--- src/rtl/rf_wb_arbiter.sv ---
`default_nettype none
// ============================================================================
// Module   : rf_wb_arbiter
// Purpose  : Writeback arbiter and busy-register scoreboard for a 32x32
//            register file with a single write port. N_REQ writeback sources
//            are arbitrated round-robin. The winner is registered into a
//            one-entry output stage that drives the write port. A 32-bit busy
//            scoreboard tracks destinations that have been issued but not yet
//            written back, so the issue stage can detect RAW and WAW hazards.
// Revision : 1.0 - initial release
// ----------------------------------------------------------------------------
// Ports
//   clk_i          : clock, rising edge
//   reset_ni       : asynchronous reset, active low
//   req_valid_i    : per-requester writeback pending
//   req_ready_o    : one-hot grant (accept when valid & ready)
//   req_addr_i     : destination register of requester i at [5i+4:5i]
//   req_data_i     : writeback data of requester i at [32i+31:32i]
//   rf_we_o        : register file write enable
//   rf_waddr_o     : register file write address
//   rf_wdata_o     : register file write data
//   iss_valid_i    : issue stage wants to dispatch a writer of iss_waddr_i
//   iss_waddr_i    : destination register of the issuing instruction
//   iss_ready_o    : dispatch accepted, destination marked busy
//   q_addr1_i/2_i  : source registers being queried
//   q_busy1_o/2_o  : queried register has a writeback outstanding
// ============================================================================
module rf_wb_arbiter #(
  parameter int N_REQ = 3
) (
  input  logic                clk_i,
  input  logic                reset_ni,
  input  logic [N_REQ-1:0]    req_valid_i,
  output logic [N_REQ-1:0]    req_ready_o,
  input  logic [5*N_REQ-1:0]  req_addr_i,
  input  logic [32*N_REQ-1:0] req_data_i,
  output logic                rf_we_o,
  output logic [4:0]          rf_waddr_o,
  output logic [31:0]         rf_wdata_o,
  input  logic                iss_valid_i,
  input  logic [4:0]          iss_waddr_i,
  output logic                iss_ready_o,
  input  logic [4:0]          q_addr1_i,
  input  logic [4:0]          q_addr2_i,
  output logic                q_busy1_o,
  output logic                q_busy2_o
);

  localparam int LW = $clog2(N_REQ);
  localparam logic [LW-1:0] LAST_RST = LW'(N_REQ - 1);

  // Round-robin pointer: index of the most recently accepted requester.
  logic [LW-1:0] last_q, last_d;

  // Output stage.
  logic        we_q, we_d;
  logic [4:0]  waddr_q, waddr_d;
  logic [31:0] wdata_q, wdata_d;

  // Scoreboard.
  logic [31:0] busy_q, busy_d;

  // Arbitration results.
  logic [N_REQ-1:0] grant;
  logic [LW-1:0]    gidx;
  logic             accept;
  logic [4:0]       sel_addr;
  logic [31:0]      sel_data;
  int               idx;

  // Scan last+1, last+2, ... modulo N_REQ; the first valid requester wins.
  // Because the grant only ever lands on a valid requester, any grant is
  // also an accept (the handshake completes in the same cycle).
  always_comb begin
    grant  = '0;
    gidx   = last_q;
    accept = 1'b0;
    idx    = 0;
    for (int k = 1; k <= N_REQ; k++) begin
      idx = (int'(last_q) + k) % N_REQ;
      if (!accept && req_valid_i[idx]) begin
        grant[idx] = 1'b1;
        gidx       = LW'(idx);
        accept     = 1'b1;
      end
    end
  end

  assign req_ready_o = grant;
  assign sel_addr    = req_addr_i[5*int'(gidx) +: 5];
  assign sel_data    = req_data_i[32*int'(gidx) +: 32];

  always_comb begin
    last_d  = last_q;
    we_d    = 1'b0;
    waddr_d = waddr_q;
    wdata_d = wdata_q;
    if (accept) begin
      last_d  = gidx;
      // Writes to r0 are accepted but never reach the register file.
      we_d    = (sel_addr != 5'd0);
      waddr_d = sel_addr;
      wdata_d = sel_data;
    end
  end

  // busy_q[0] is always 0, so an issue to r0 is never stalled and never
  // marks anything busy.
  assign iss_ready_o = iss_valid_i & ~busy_q[iss_waddr_i];

  // Clear is applied before set so a same-edge issue to the register being
  // written back keeps it busy: the new producer owns the register.
  always_comb begin
    busy_d = busy_q;
    if (accept) begin
      busy_d[sel_addr] = 1'b0;
    end
    if (iss_ready_o) begin
      busy_d[iss_waddr_i] = 1'b1;
    end
    busy_d[0] = 1'b0;
  end

  always_ff @(posedge clk_i or negedge reset_ni) begin
    if (!reset_ni) begin
      last_q  <= LAST_RST;
      we_q    <= 1'b0;
      waddr_q <= 5'd0;
      wdata_q <= 32'd0;
      busy_q  <= 32'd0;
    end else begin
      last_q  <= last_d;
      we_q    <= we_d;
      waddr_q <= waddr_d;
      wdata_q <= wdata_d;
      busy_q  <= busy_d;
    end
  end

  assign rf_we_o    = we_q;
  assign rf_waddr_o = waddr_q;
  assign rf_wdata_o = wdata_q;

  // No bypass of a same-cycle clear: the write-through register file read
  // covers the cycle after acceptance.
  assign q_busy1_o = busy_q[q_addr1_i];
  assign q_busy2_o = busy_q[q_addr2_i];

endmodule
`default_nettype wire

--- config.mk ---
export PLATFORM = ihp-sg13g2
export DESIGN_NAME = rf_wb_arbiter
export DESIGN_NICKNAME = d
export VERILOG_FILES = /design/src/rtl/rf_wb_arbiter.sv
export SDC_FILE = /design/constraint.sdc
export NUM_CORES = 1
export LEC_CHECK = 0
export ABC_AREA = 1
export BUFFER_PORTS_ARGS = -buffer_cell sg13g2_buf_2
export CAP_MARGIN = 0
export CORE_MARGIN = 22
export CORE_UTILIZATION = 38
export DETAILED_ROUTE_END_ITERATION = 8
export PLACE_DENSITY = 0.73
export SYNTH_ARGS = -nofsm -noshare
export SYNTH_HDL_FRONTEND = slang
export SYNTH_SLANG_ARGS = --single-unit
--- constraint.sdc ---
create_clock -name clk_i -period 2.4 [get_ports clk_i]
set_clock_uncertainty 0.2 [all_clocks]
set_input_delay 0.48 -clock clk_i [delete_from_list [all_inputs] [get_ports clk_i]]
set_output_delay 0.48 -clock clk_i [all_outputs]
set_load 0.01 [all_outputs]
Word level (Yosys, flattened, before mapping)
Index checks and enable logic that the tools add are counted.

Add/subtract/negate cells: 3. Multipliers: 1. Divide/modulo/power cells: 3. Order comparisons: 12. Shift operators: 2. Multiplexer cells: 37. Bitwise operators: 7. Reduce and logical (&&, ||, !) cells: 10.

Operator list (count): $ge 32x1->1 const B (3); $lt 32x4->1 const B (3); $mod 32x3->32 const B (3); $shiftx 96x8->32 (1); $mux 32 (2); $and 32x32->32 (1); $not 32->32 (1); $or 32x32->32 (1); $lt 5x6->1 const B (4); $mux 1 (18); $bmux 1 s5 (3); $shiftx 15x6->5 (1); $demux 1 s5 (2); $ge 5x1->1 const B (2); $mux 3 (3); $logic_and 1x1->1 (7); $add 2x2->3 const B (2); $bmux 1 s2 (3); $demux 1 s2 (3); $mux 2 (3); $or 3x3->3 (2); $mul 3x2->5 const A (1); $reduce_bool 5->1 (1); $add 2x1->3 const B (1); 3 further kinds (4).

Bits in registers: 71. Input port bits: 132. Output and inout port bits: 44.

Longest topological paths before layout
Gate-level depths: netlist of run 1.

Depth in word-level cells: 23. Mapped depth: 20.

Worst setup path after synthesis of run 1
No wires, ideal clock.

Path type: in2out. Start point: input port iss_waddr_i[1]. End point: output port iss_ready_o. Data arrival time: 1.415 ns. Required time: 1.720 ns. Slack: 0.305 ns. Stages: 8. Path buffers: 4. Path through: nor2b_1 -> buf_1 -> buf_1 -> a22oi_1 -> a21oi_1 -> nor4_1 -> buf_1 -> buf_1.

Cells in the longest elaborated chain, start to end: 4.

Ends and longest elaborated chain: start, declared (RTL line 41) `input logic [4:0] iss_waddr_i,`; $bmux 1 s5 (RTL line 109) `assign iss_ready_o = iss_valid_i & ~busy_q[iss_waddr_i];`; $mux 1 (not written as such) (RTL line 109); $not 1->1 (RTL line 109); $and 1x1->1 (RTL line 109); end, declared (RTL line 42) `output logic iss_ready_o,`.

Every way passes these cells. The select of a mux whose other input is x is not followed.

Worst setup path after layout of run 1
Same ends and word-level chain as after synthesis.

==> results of run 1 <==
-- what timing repair did --
action                     CTS  global route
gates resized for setup      0             1
setup endpoints to repair    0             1
hold buffers                 0             0
-- flip-flops by register name, indices dropped and copies added, names as in the netlist --
register,count
rf_wdata_o,32
rf_we_o,1
busy_q,31
last_q,2
rf_waddr_o,5
-- power breakdown --
part / switching (µW) / internal [µW]
sequential: 282 / 2460
combinational: 2300 / 1370
clock: 416 / 1010
total: 3000 / 4840
-- metal layers --
layer	vias up	GRT usage	wire, µm
Metal1	2901	-	-
Metal4	0	0.000340	688
Metal3	114	0.148	12300
Metal5	-	0	0
Metal2	2537	0.196	12000
-- logic make-up (layout without fill, tap and decap cells) --
family | after synthesis | after routing | synth area share
simple gates | 369 | 369 | 0.346
compound gates | 163 | 163 | 0.178
buf+inv | 116 | 345 | 0.0884
flops | 71 | 71 | 0.384
xor+xnor | 1 | 1 | 0.00160
mux | 1 | 1 | 0.00200
-- cells in the final DEF, fill, tap and decap left out, types with 4 or more instances in the layout --
cell and count:
nor3_1 9, nand2b_1 79, a21oi_1 74, buf_16 16, dfrbpq_1 71, nand4_1 4, buf_2 185, nor2b_1 8
o21ai_1 27, nand3_1 78, nand2_1 141, nor2_2 10, a21o_1 6, nand2_2 16, inv_1 77, nor2_1 17
a22oi_1 53, buf_1 63
-- worst max-delay path, cell delays in order --
cell,delay (ns)
buf_2,0.07
nor2b_1,0.33
buf_2,0.24
nand2_1,0.07
nand3_1,0.05
nand2_1,0.07
nand2_1,0.07
nor4_2,0.06
buf_2,0.10
-- path summary, 6_finish.rpt --
check / slack (ns) / cells past startpoint / start / endpoint
worst max-delay path: 0.18 / 9 / iss_waddr_i[1] / iss_ready_o
worst min-delay path: 0.1 / 2 / rf_wdata_o[24]$_DFFE_PN0P_ / rf_wdata_o[24]$_DFFE_PN0P_
worst max register to register: 0.18 / 17 / last_q[1]$_DFFE_PN1P_ / busy_q[12]$_DFF_PN0_
worst min register to register: 0.1 / 2 / rf_wdata_o[24]$_DFFE_PN0P_ / rf_wdata_o[24]$_DFFE_PN0P_
max in group asynchronous: 1.20 / 4 / reset_ni / rf_waddr_o[3]$_DFFE_PN0P_
min in group asynchronous: 0.24 / 1 / reset_ni / busy_q[2]$_DFF_PN0_
-- Yosys cell counts, drive strengths merged --
cell type / count
a21o: 6
a21oi: 75
a221oi: 2
a22oi: 53
and2: 2
buf: 46
dfrbpq: 71
inv: 70
mux2: 1
nand2: 157
nand2b: 80
nand3: 78
nand3b: 1
nand4: 4
nor2: 27
nor2b: 10
nor3: 9
nor4: 1
o21ai: 27
xnor2: 1
-- cell type report --
type | instances | area [µm²] | share of cell area
clock buffer | 17 | 749 | 0.0646
sequential | 71 | 3480 | 0.300
timing repair buffer | 249 | 2150 | 0.185
inverter | 70 | 385 | 0.0332
clock inverter | 9 | 49.0 | 0.00422
multi-input combinational | 534 | 4790 | 0.413
-- stage by stage --
| stage | std cells | setup WS, ns | total power (µW) | hold slack (ns) | utilization |
|---|---|---|---|---|---|
| after global placement | 924 | 0.107 | 6330 | 0.0875 | 0.463 |
| after floorplan | 721 | 0.305 | 5200 | 0.0749 | - |
| after detailed placement | 924 | 0.0568 | 6400 | 0.0888 | 0.463 |
| final | 950 | 0.181 | 7840 | 0.0950 | 0.498 |
| after CTS | 950 | 0.0888 | 7840 | 0.0979 | 0.498 |
| after global routing | 950 | 0.000892 | 8400 | 0.114 | 0.498 |
==> results.cfg, run 1 <==
[detailed_routing]
ant_nets = 0
drc = 0
routed-via-count = 5552
drtPass1Iterations = 4
drtIter0Drc = 276
totalWireLength_um = 25000
wl_per_cell_um = 26.3
via_per_inst = 5.84

[logic_synthesis]
netlist_area_mm2 = 0.00906
yosys.area.top_type = dfrbpq_1
synth_warnings = 1
synth_fp_nets = 853
synthTopCellsByArea = dfrbpq_1 (38%), nand2_1 (11%), nand2b_1 (7.9%)
synth_seq_cells = 71
yosysTopAreaCellShare = 0.384
synth_cell_types = 29
synthCells = 721
avgSynthCellArea_um2 = 12.6
ys_seq_area_frac = 0.384

[layout]
area_growth_syn_to_layout_pct = 28.1
stdcell_area_mm2 = 0.0116
drive_above_1_share = 0.248
antenna_cells = 0
fillCellCount = 1437
fin_nets = 1075

[placed_design]
dp_hpwl_um = 20600
gp_congestion = 0.638
port_buffers = 175
placed_cell_area_mm2 = 0.0108

[pwr]
leakagePower_uw = 0.792
powerDensity_mw_per_mm2 = 676
ir_drop_mv = 20.9

[die]
taps = 0
ios = 176
rows = 40
fp.dieW_um = 198
fp.dieH_um = 198
die_area_mm2 = 0.0394
coreArea_mm2 = 0.0233
start_util = 0.389

[clock_network]
clock_latency_ns = 0.29
cts_tree = built
postCtsSetupRepairBufs = 0
numCtsBuffers = 17
clockBufferDepth = 2
clock-root-buffer = buf_8
ctsHtreeMaxLevel = 4
cts.reportedPaths.clkPinSlew_ns = 0.03
cts_num_sinks = 71

[timing]
finalHoldViolations = 0
drv_slew = 0
fin_crit_sh = 0.925
worstMarginPinSlew_ns = 0.411
drv_fanout = 1
relSlewSlack = 0.836
layout_min_cycle_time_ns = 2.22
finalSetupViolCount = 0
fmax_mhz = 451
finalSetupTns_ns = 0
grt_setup_unrepaired = no

[grt]
grt.total_usage = 0.0848
grt_max_degree = 17
grt_pass1_wl_um = 37800
grt_pass1_vias = 5587
grt_overflow = 0
antenna_found_initial = 0

[critical_path]
setup.worst_path.start_class = primary input
crit_fanout = 8
worstSetupPathType = primary input to primary output
cp.required_ns = 1.72
end_kind = primary output
crit_arrival_ns = 1.54

[status]
violations = fanout limit
status = finished, violations left

[job]
maxCapViolCount = 0

[min_path]
hp-class = flop to flop
(Power assumes the default switching activity.)
==> run 2: changes to the inputs <==
==> constraint.sdc (replaced) <==
create_clock -name clk_i -period 2.6 [get_ports clk_i]
set_clock_uncertainty 0.2 [all_clocks]
set_input_delay 0.52 -clock clk_i [delete_from_list [all_inputs] [get_ports clk_i]]
set_output_delay 0.52 -clock clk_i [all_outputs]
set_load 0.01 [all_outputs]
==> run 2 against run 1 <==
Against the previous run: the flow still finishes with violations (fanout limit); design area is 0.27% lower; sequential power is 7% lower; routed wire length is 0.48% lower; non-clock buffer count is 3 lower; sequential cell count stayed put; die area stayed put; global-route usage hardly changed; setup slack better by 0.065 ns; combinational power is 7.6% lower; clock power is 7% lower; critical path depth is 1 higher; utilization is 0.13 points lower; critical endpoint is now req_ready_o[1]; largest cell class unchanged; highest routed layer unchanged.
==> results.cfg, run 2 (synthesis results as in run 1) <==
[status]
status = finished, violations left
violations = fanout limit

[timing]
relSlewSlack = 0.847
finalSetupViolCount = 0
grt_setup_unrepaired = no
setup_ws_ns = 0.246
finalHoldViolations = 0
finalSetupTns_ns = 0
fin_crit_sh = 0.906
fmax_mhz = 425
layout_min_cycle_time_ns = 2.35
drv_slew = 0
worstMarginPinSlew_ns = 0.384
drv_fanout = 1
whs_ns = 0.0958

[critical_path]
cp.required_ns = 1.88
cpMaxStageDelayCell = dfrbpq_1
cp.buffers_inverters = 3
crit_arrival_ns = 1.63
critPathTopFamily = simple AND/OR/NAND/NOR gates
worstSetupPathType = flop to primary output
path_cells = xnor2_1 > nor2_2 > nor2_2 > inv_2 > nor2_2 > nand3_1 > nand2_2 > inv_2 > nor2_1 > buf_2
setup.worst_path.start_class = flop
end_kind = primary output
crit_top_cell = nor2_2
crit_fanout = 8
slowest_delay_ns = 0.26

[die]
rows = 40
start_util = 0.389
fp.dieH_um = 198
die_area_mm2 = 0.0394
taps = 0
coreArea_mm2 = 0.0233
ios = 176
fp.dieW_um = 198

[layout]
drive_above_1_share = 0.244
multiInputGateArea_mm2 = 0.00478
fin_nets = 1072
fillCellCount = 1459
largest_reg_flops = 32
final_common_cell = buf_2
seq_area_mm2 = 0.00348
antenna_cells = 0
layout_common_cells = buf_2 (181), nand2_1 (141), nand2b_1 (79)
area_growth_syn_to_layout_pct = 27.7

[detailed_routing]
via_per_inst = 5.86
wl_per_cell_um = 26.3
drc = 0
drtPass1Iterations = 4
wl_metal4_um = 916
routed.top_layer = Metal4
metal2_length_um = 11600
ant_nets = 0
routed-via-count = 5552
totalWireLength_um = 24900
drtIter0Drc = 263
metal3_length_um = 12300

[clock_network]
clock_latency_ns = 0.29
cts_num_sinks = 71
clockBufferDepth = 2
postCtsSetupRepairBufs = 0
post_cts_resized = 0
ctsHtreeMaxLevel = 4
cts_tree = built
cts.reportedPaths.clkPinSlew_ns = 0.03
cts.hold.buffers_added = 0
numCtsBuffers = 17
clock-root-buffer = buf_8

[grt]
grt_pass1_vias = 5591
grt_pass1_wl_um = 37900
grt_overflow = 0
antenna_found_initial = 0
grt_max_degree = 17
grt.total_usage = 0.0847

[placed_design]
port_buffers = 175
dp_hpwl_um = 20600
pre_cts_slack_ns = 0.105
gp_congestion = 0.638

[pwr]
powerDensity_mw_per_mm2 = 627
power.total_uw = 7250
ir_drop_mv = 18.9
leakagePower_uw = 0.791

[min_path]
hp-class = flop to flop

[job]
maxCapViolCount = 0
run 2: cell types whose count changed in the layout (fill, tap and decap cells not counted), sizes merged:
cell and change:
buf -3
run 2: worst register-to-register path: cells and delay by family, from the launching register on:
| kind | cells | stage delay [ns] |
|---|---|---|
| buffers and inverters | 3 | 0.40 |
| and+or+nand+nor | 14 | 1.12 |
| xor gates and xnor gates | 1 | 0.23 |
| DFF | 1 | 0.26 |
run 2: worst paths after layout:
check | slack [ns] | end | startpoint | depth (start not counted)
setup / recovery | 0.25 | req_ready_o[1] | last_q[0]$_DFFE_PN0P_ | 10
hold / removal | 0.1 | rf_wdata_o[24]$_DFFE_PN0P_ | rf_wdata_o[24]$_DFFE_PN0P_ | 2
setup reg to reg | 0.28 | busy_q[26]$_DFF_PN0_ | last_q[0]$_DFFE_PN0P_ | 18
hold reg to reg | 0.1 | rf_wdata_o[24]$_DFFE_PN0P_ | rf_wdata_o[24]$_DFFE_PN0P_ | 2
max in group asynchronous | 1.32 | busy_q[23]$_DFF_PN0_ | reset_ni | 4
min in group asynchronous | 0.24 | rf_wdata_o[3]$_DFFE_PN0P_ | reset_ni | 1
run 2: where the power goes:
group          internal (µW)  switching (µW)  total [µW]
clock                    929             390        1320
combinational           1270            2120        3390
sequential              2270             266        2540
run 2: cell type report:
type / instances / share of cell area
Inverter: 70 / 0.0332
Clock inverter: 9 / 0.00423
Clock buffer: 17 / 0.0648
Sequential cell: 71 / 0.301
Timing Repair Buffer: 246 / 0.184
Multi-Input combinational cell: 534 / 0.413
run 2: routing by layer:
| metal | vias up | track usage |
|---|---|---|
| Metal3 | 134 | 0.147 |
| Metal5 | - | 0 |
| Metal4 | 0 | 0.00159 |
| Metal1 | 2896 | - |
| Metal2 | 2522 | 0.195 |
run 2: through the flow:
step / cells / cell area, µm² / utilization
after CTS: 947 / 11600 / 0.497
after global placement: 921 / 10800 / 0.462
final: 947 / 11600 / 0.497
after global routing: 947 / 11600 / 0.497
after detailed placement: 921 / 10800 / 0.462
after floorplan: 721 / 9060 / -
==> run 3: changes to the inputs <==
--- a/config.mk
+++ b/config.mk
@@ -8,10 +8,10 @@
 export ABC_AREA = 1
 export BUFFER_PORTS_ARGS = -buffer_cell sg13g2_buf_2
 export CAP_MARGIN = 0
-export CORE_MARGIN = 22
-export CORE_UTILIZATION = 38
+export CORE_MARGIN = 24
+export CORE_UTILIZATION = 58
 export DETAILED_ROUTE_END_ITERATION = 8
-export PLACE_DENSITY = 0.73
+export PLACE_DENSITY = 0.95
 export SYNTH_ARGS = -nofsm -noshare
 export SYNTH_HDL_FRONTEND = slang
 export SYNTH_SLANG_ARGS = --single-unit
==> run 3 against run 2 <==
Against the previous run: the run still ends with fanout limit unresolved; routed wire length up 0.93%; clock-buffer cell count unchanged; clock power fell by 41%; combinational power about the same; critical path depth unchanged; sequential power about the same; die area decreased by 24%; critical endpoint is now iss_ready_o; largest cell class unchanged.
==> results.cfg, run 3 (synthesis results as in run 1) <==
[grt]
grt_pass1_vias = 5803
grt.total_usage = 0.111
grt_pass1_wl_um = 38900
grt_max_degree = 17
grt_overflow = 0
antenna_found_initial = 0

[die]
rows = 32
ios = 176
fp.dieH_um = 173
start_util = 0.600
fp.dieW_um = 173
coreArea_mm2 = 0.0151
taps = 0
die_area_mm2 = 0.0299

[timing]
finalSetupTns_ns = 0
finalSetupViolCount = 0
fmax_mhz = 412
grt_setup_unrepaired = no
drv_fanout = 1
finalHoldViolations = 0
relSlewSlack = 0.811
fin_crit_sh = 0.933
worstMarginPinSlew_ns = 0.473
layout_min_cycle_time_ns = 2.43
drv_slew = 0

[clock_network]
cts.hold.buffers_added = 0
cts_tree = built
clock-root-buffer = buf_4
ctsHtreeMaxLevel = 4
numCtsBuffers = 17
clockBufferDepth = 2
cts.reportedPaths.clkPinSlew_ns = 0.03
clock_latency_ns = 0.33
cts_num_sinks = 71

[pwr]
ir_drop_mv = 21.0
powerDensity_mw_per_mm2 = 601
power.total_uw = 6730
leakagePower_uw = 0.321

[placed_design]
port_buffers = 175
placed_cell_area_mm2 = 0.0107
place_inst = 920
dp_hpwl_um = 20300
gp_congestion = 0.609

[critical_path]
crit_fanout = 7
end_kind = primary output
regToRegSetupSlack_ns = 0.24
cp.required_ns = 1.88
timing.rr.start = last_q[0]$_DFFE_PN0P_
rr_worst_depth = 14
crit_arrival_ns = 1.71
setup.worst_path.start_class = primary input
worstSetupPathType = primary input to primary output
r2r_end = busy_q[6]$_DFF_PN0_

[layout]
layout_common_cells = buf_2 (178), nand2_1 (141), nand2b_1 (79)
largest_reg_flops = 32
stdcell_area_mm2 = 0.0112
layoutNonFillerInstCount = 948
area_growth_syn_to_layout_pct = 23.6
fin_nets = 1073
antenna_cells = 0
final_common_cell = buf_2
drive_above_1_share = 0.239
fillCellCount = 688

[min_path]
hold_path_end = rf_wdata_o[4]$_DFFE_PN0P_
holdPathStages = 2
hp-class = flop to flop
hold_start = rf_wdata_o[4]$_DFFE_PN0P_

[detailed_routing]
totalWireLength_um = 25100
ant_nets = 0
via_per_inst = 6.24
routed-via-count = 5915
drtIter0Drc = 449
wl_per_cell_um = 26.5
drtPass1Iterations = 4
metal2_length_um = 11400
metal3_length_um = 11700
wl_metal4_um = 1980
drc = 0

[job]
maxCapViolCount = 0

[status]
violations = fanout limit
status = finished, violations left
## run 3: per-stage QoR
step	util	hold slack [ns]	worst slack, ns
finish	0.742	0.0965	0.174
global route	0.742	0.111	0.0163
CTS	0.741	0.0998	0.133
detailed placement	0.712	0.0868	0.0939
global placement	0.712	0.0821	0.190
floorplan	-	0.0749	0.425
## run 3: final cells by class
cell class                 count  area (µm²)  share of cell area
clock inverter                 9        49.0             0.00437
inverter                      70         385              0.0343
timing repair buffer         247        2120               0.189
clock buffer                  17         392              0.0350
multi-input combinational    534        4780               0.427
sequential                    71        3480               0.311
## run 3: how the worst max path moves through the flow
stage / start / endpoint / slack (ns) / cells after the start
4_1_cts: last_q[1]$_DFFE_PN1P_ / req_ready_o[2] / 0.13 / 12
6_report: iss_waddr_i[0] / iss_ready_o / 0.17 / 10
3_3_place_gp: req_valid_i[1] / busy_q[14]$_DFF_PN0_ / 0.19 / 17
5_1_grt: last_q[1]$_DFFE_PN1P_ / busy_q[6]$_DFF_PN0_ / 0.02 / 17
3_5_place_dp: req_valid_i[2] / busy_q[2]$_DFF_PN0_ / 0.09 / 17
2_1_floorplan: iss_waddr_i[1] / iss_ready_o / 0.43 / 8
## run 3: repair_timing
action,in CTS,in global routing
resized for setup,0,1
setup endpoints to repair,0,2
setup buffers,0,2
## run 3: where the power goes
part | internal [µW] | switching (µW) | total, µW
logic | 1230 | 2180 | 3410
registers | 2270 | 267 | 2540
clock network | 474 | 309 | 783
total | 3970 | 2750 | 6730
## run 3: worst max-delay path: stages
cell and delay, ns:
buf_2 0.07, nand2_1 0.04, inv_1 0.10, buf_1 0.14, a22oi_1 0.09, nand2_1 0.07
a22oi_1 0.08, nand2_1 0.06, nor4_1 0.35, buf_2 0.18
## run 3: routing by layer
layer   share of wire  GRT usage
Metal5         0.0011          0
Metal4          0.079     0.0103
Metal3           0.46      0.183
Metal2           0.45      0.262
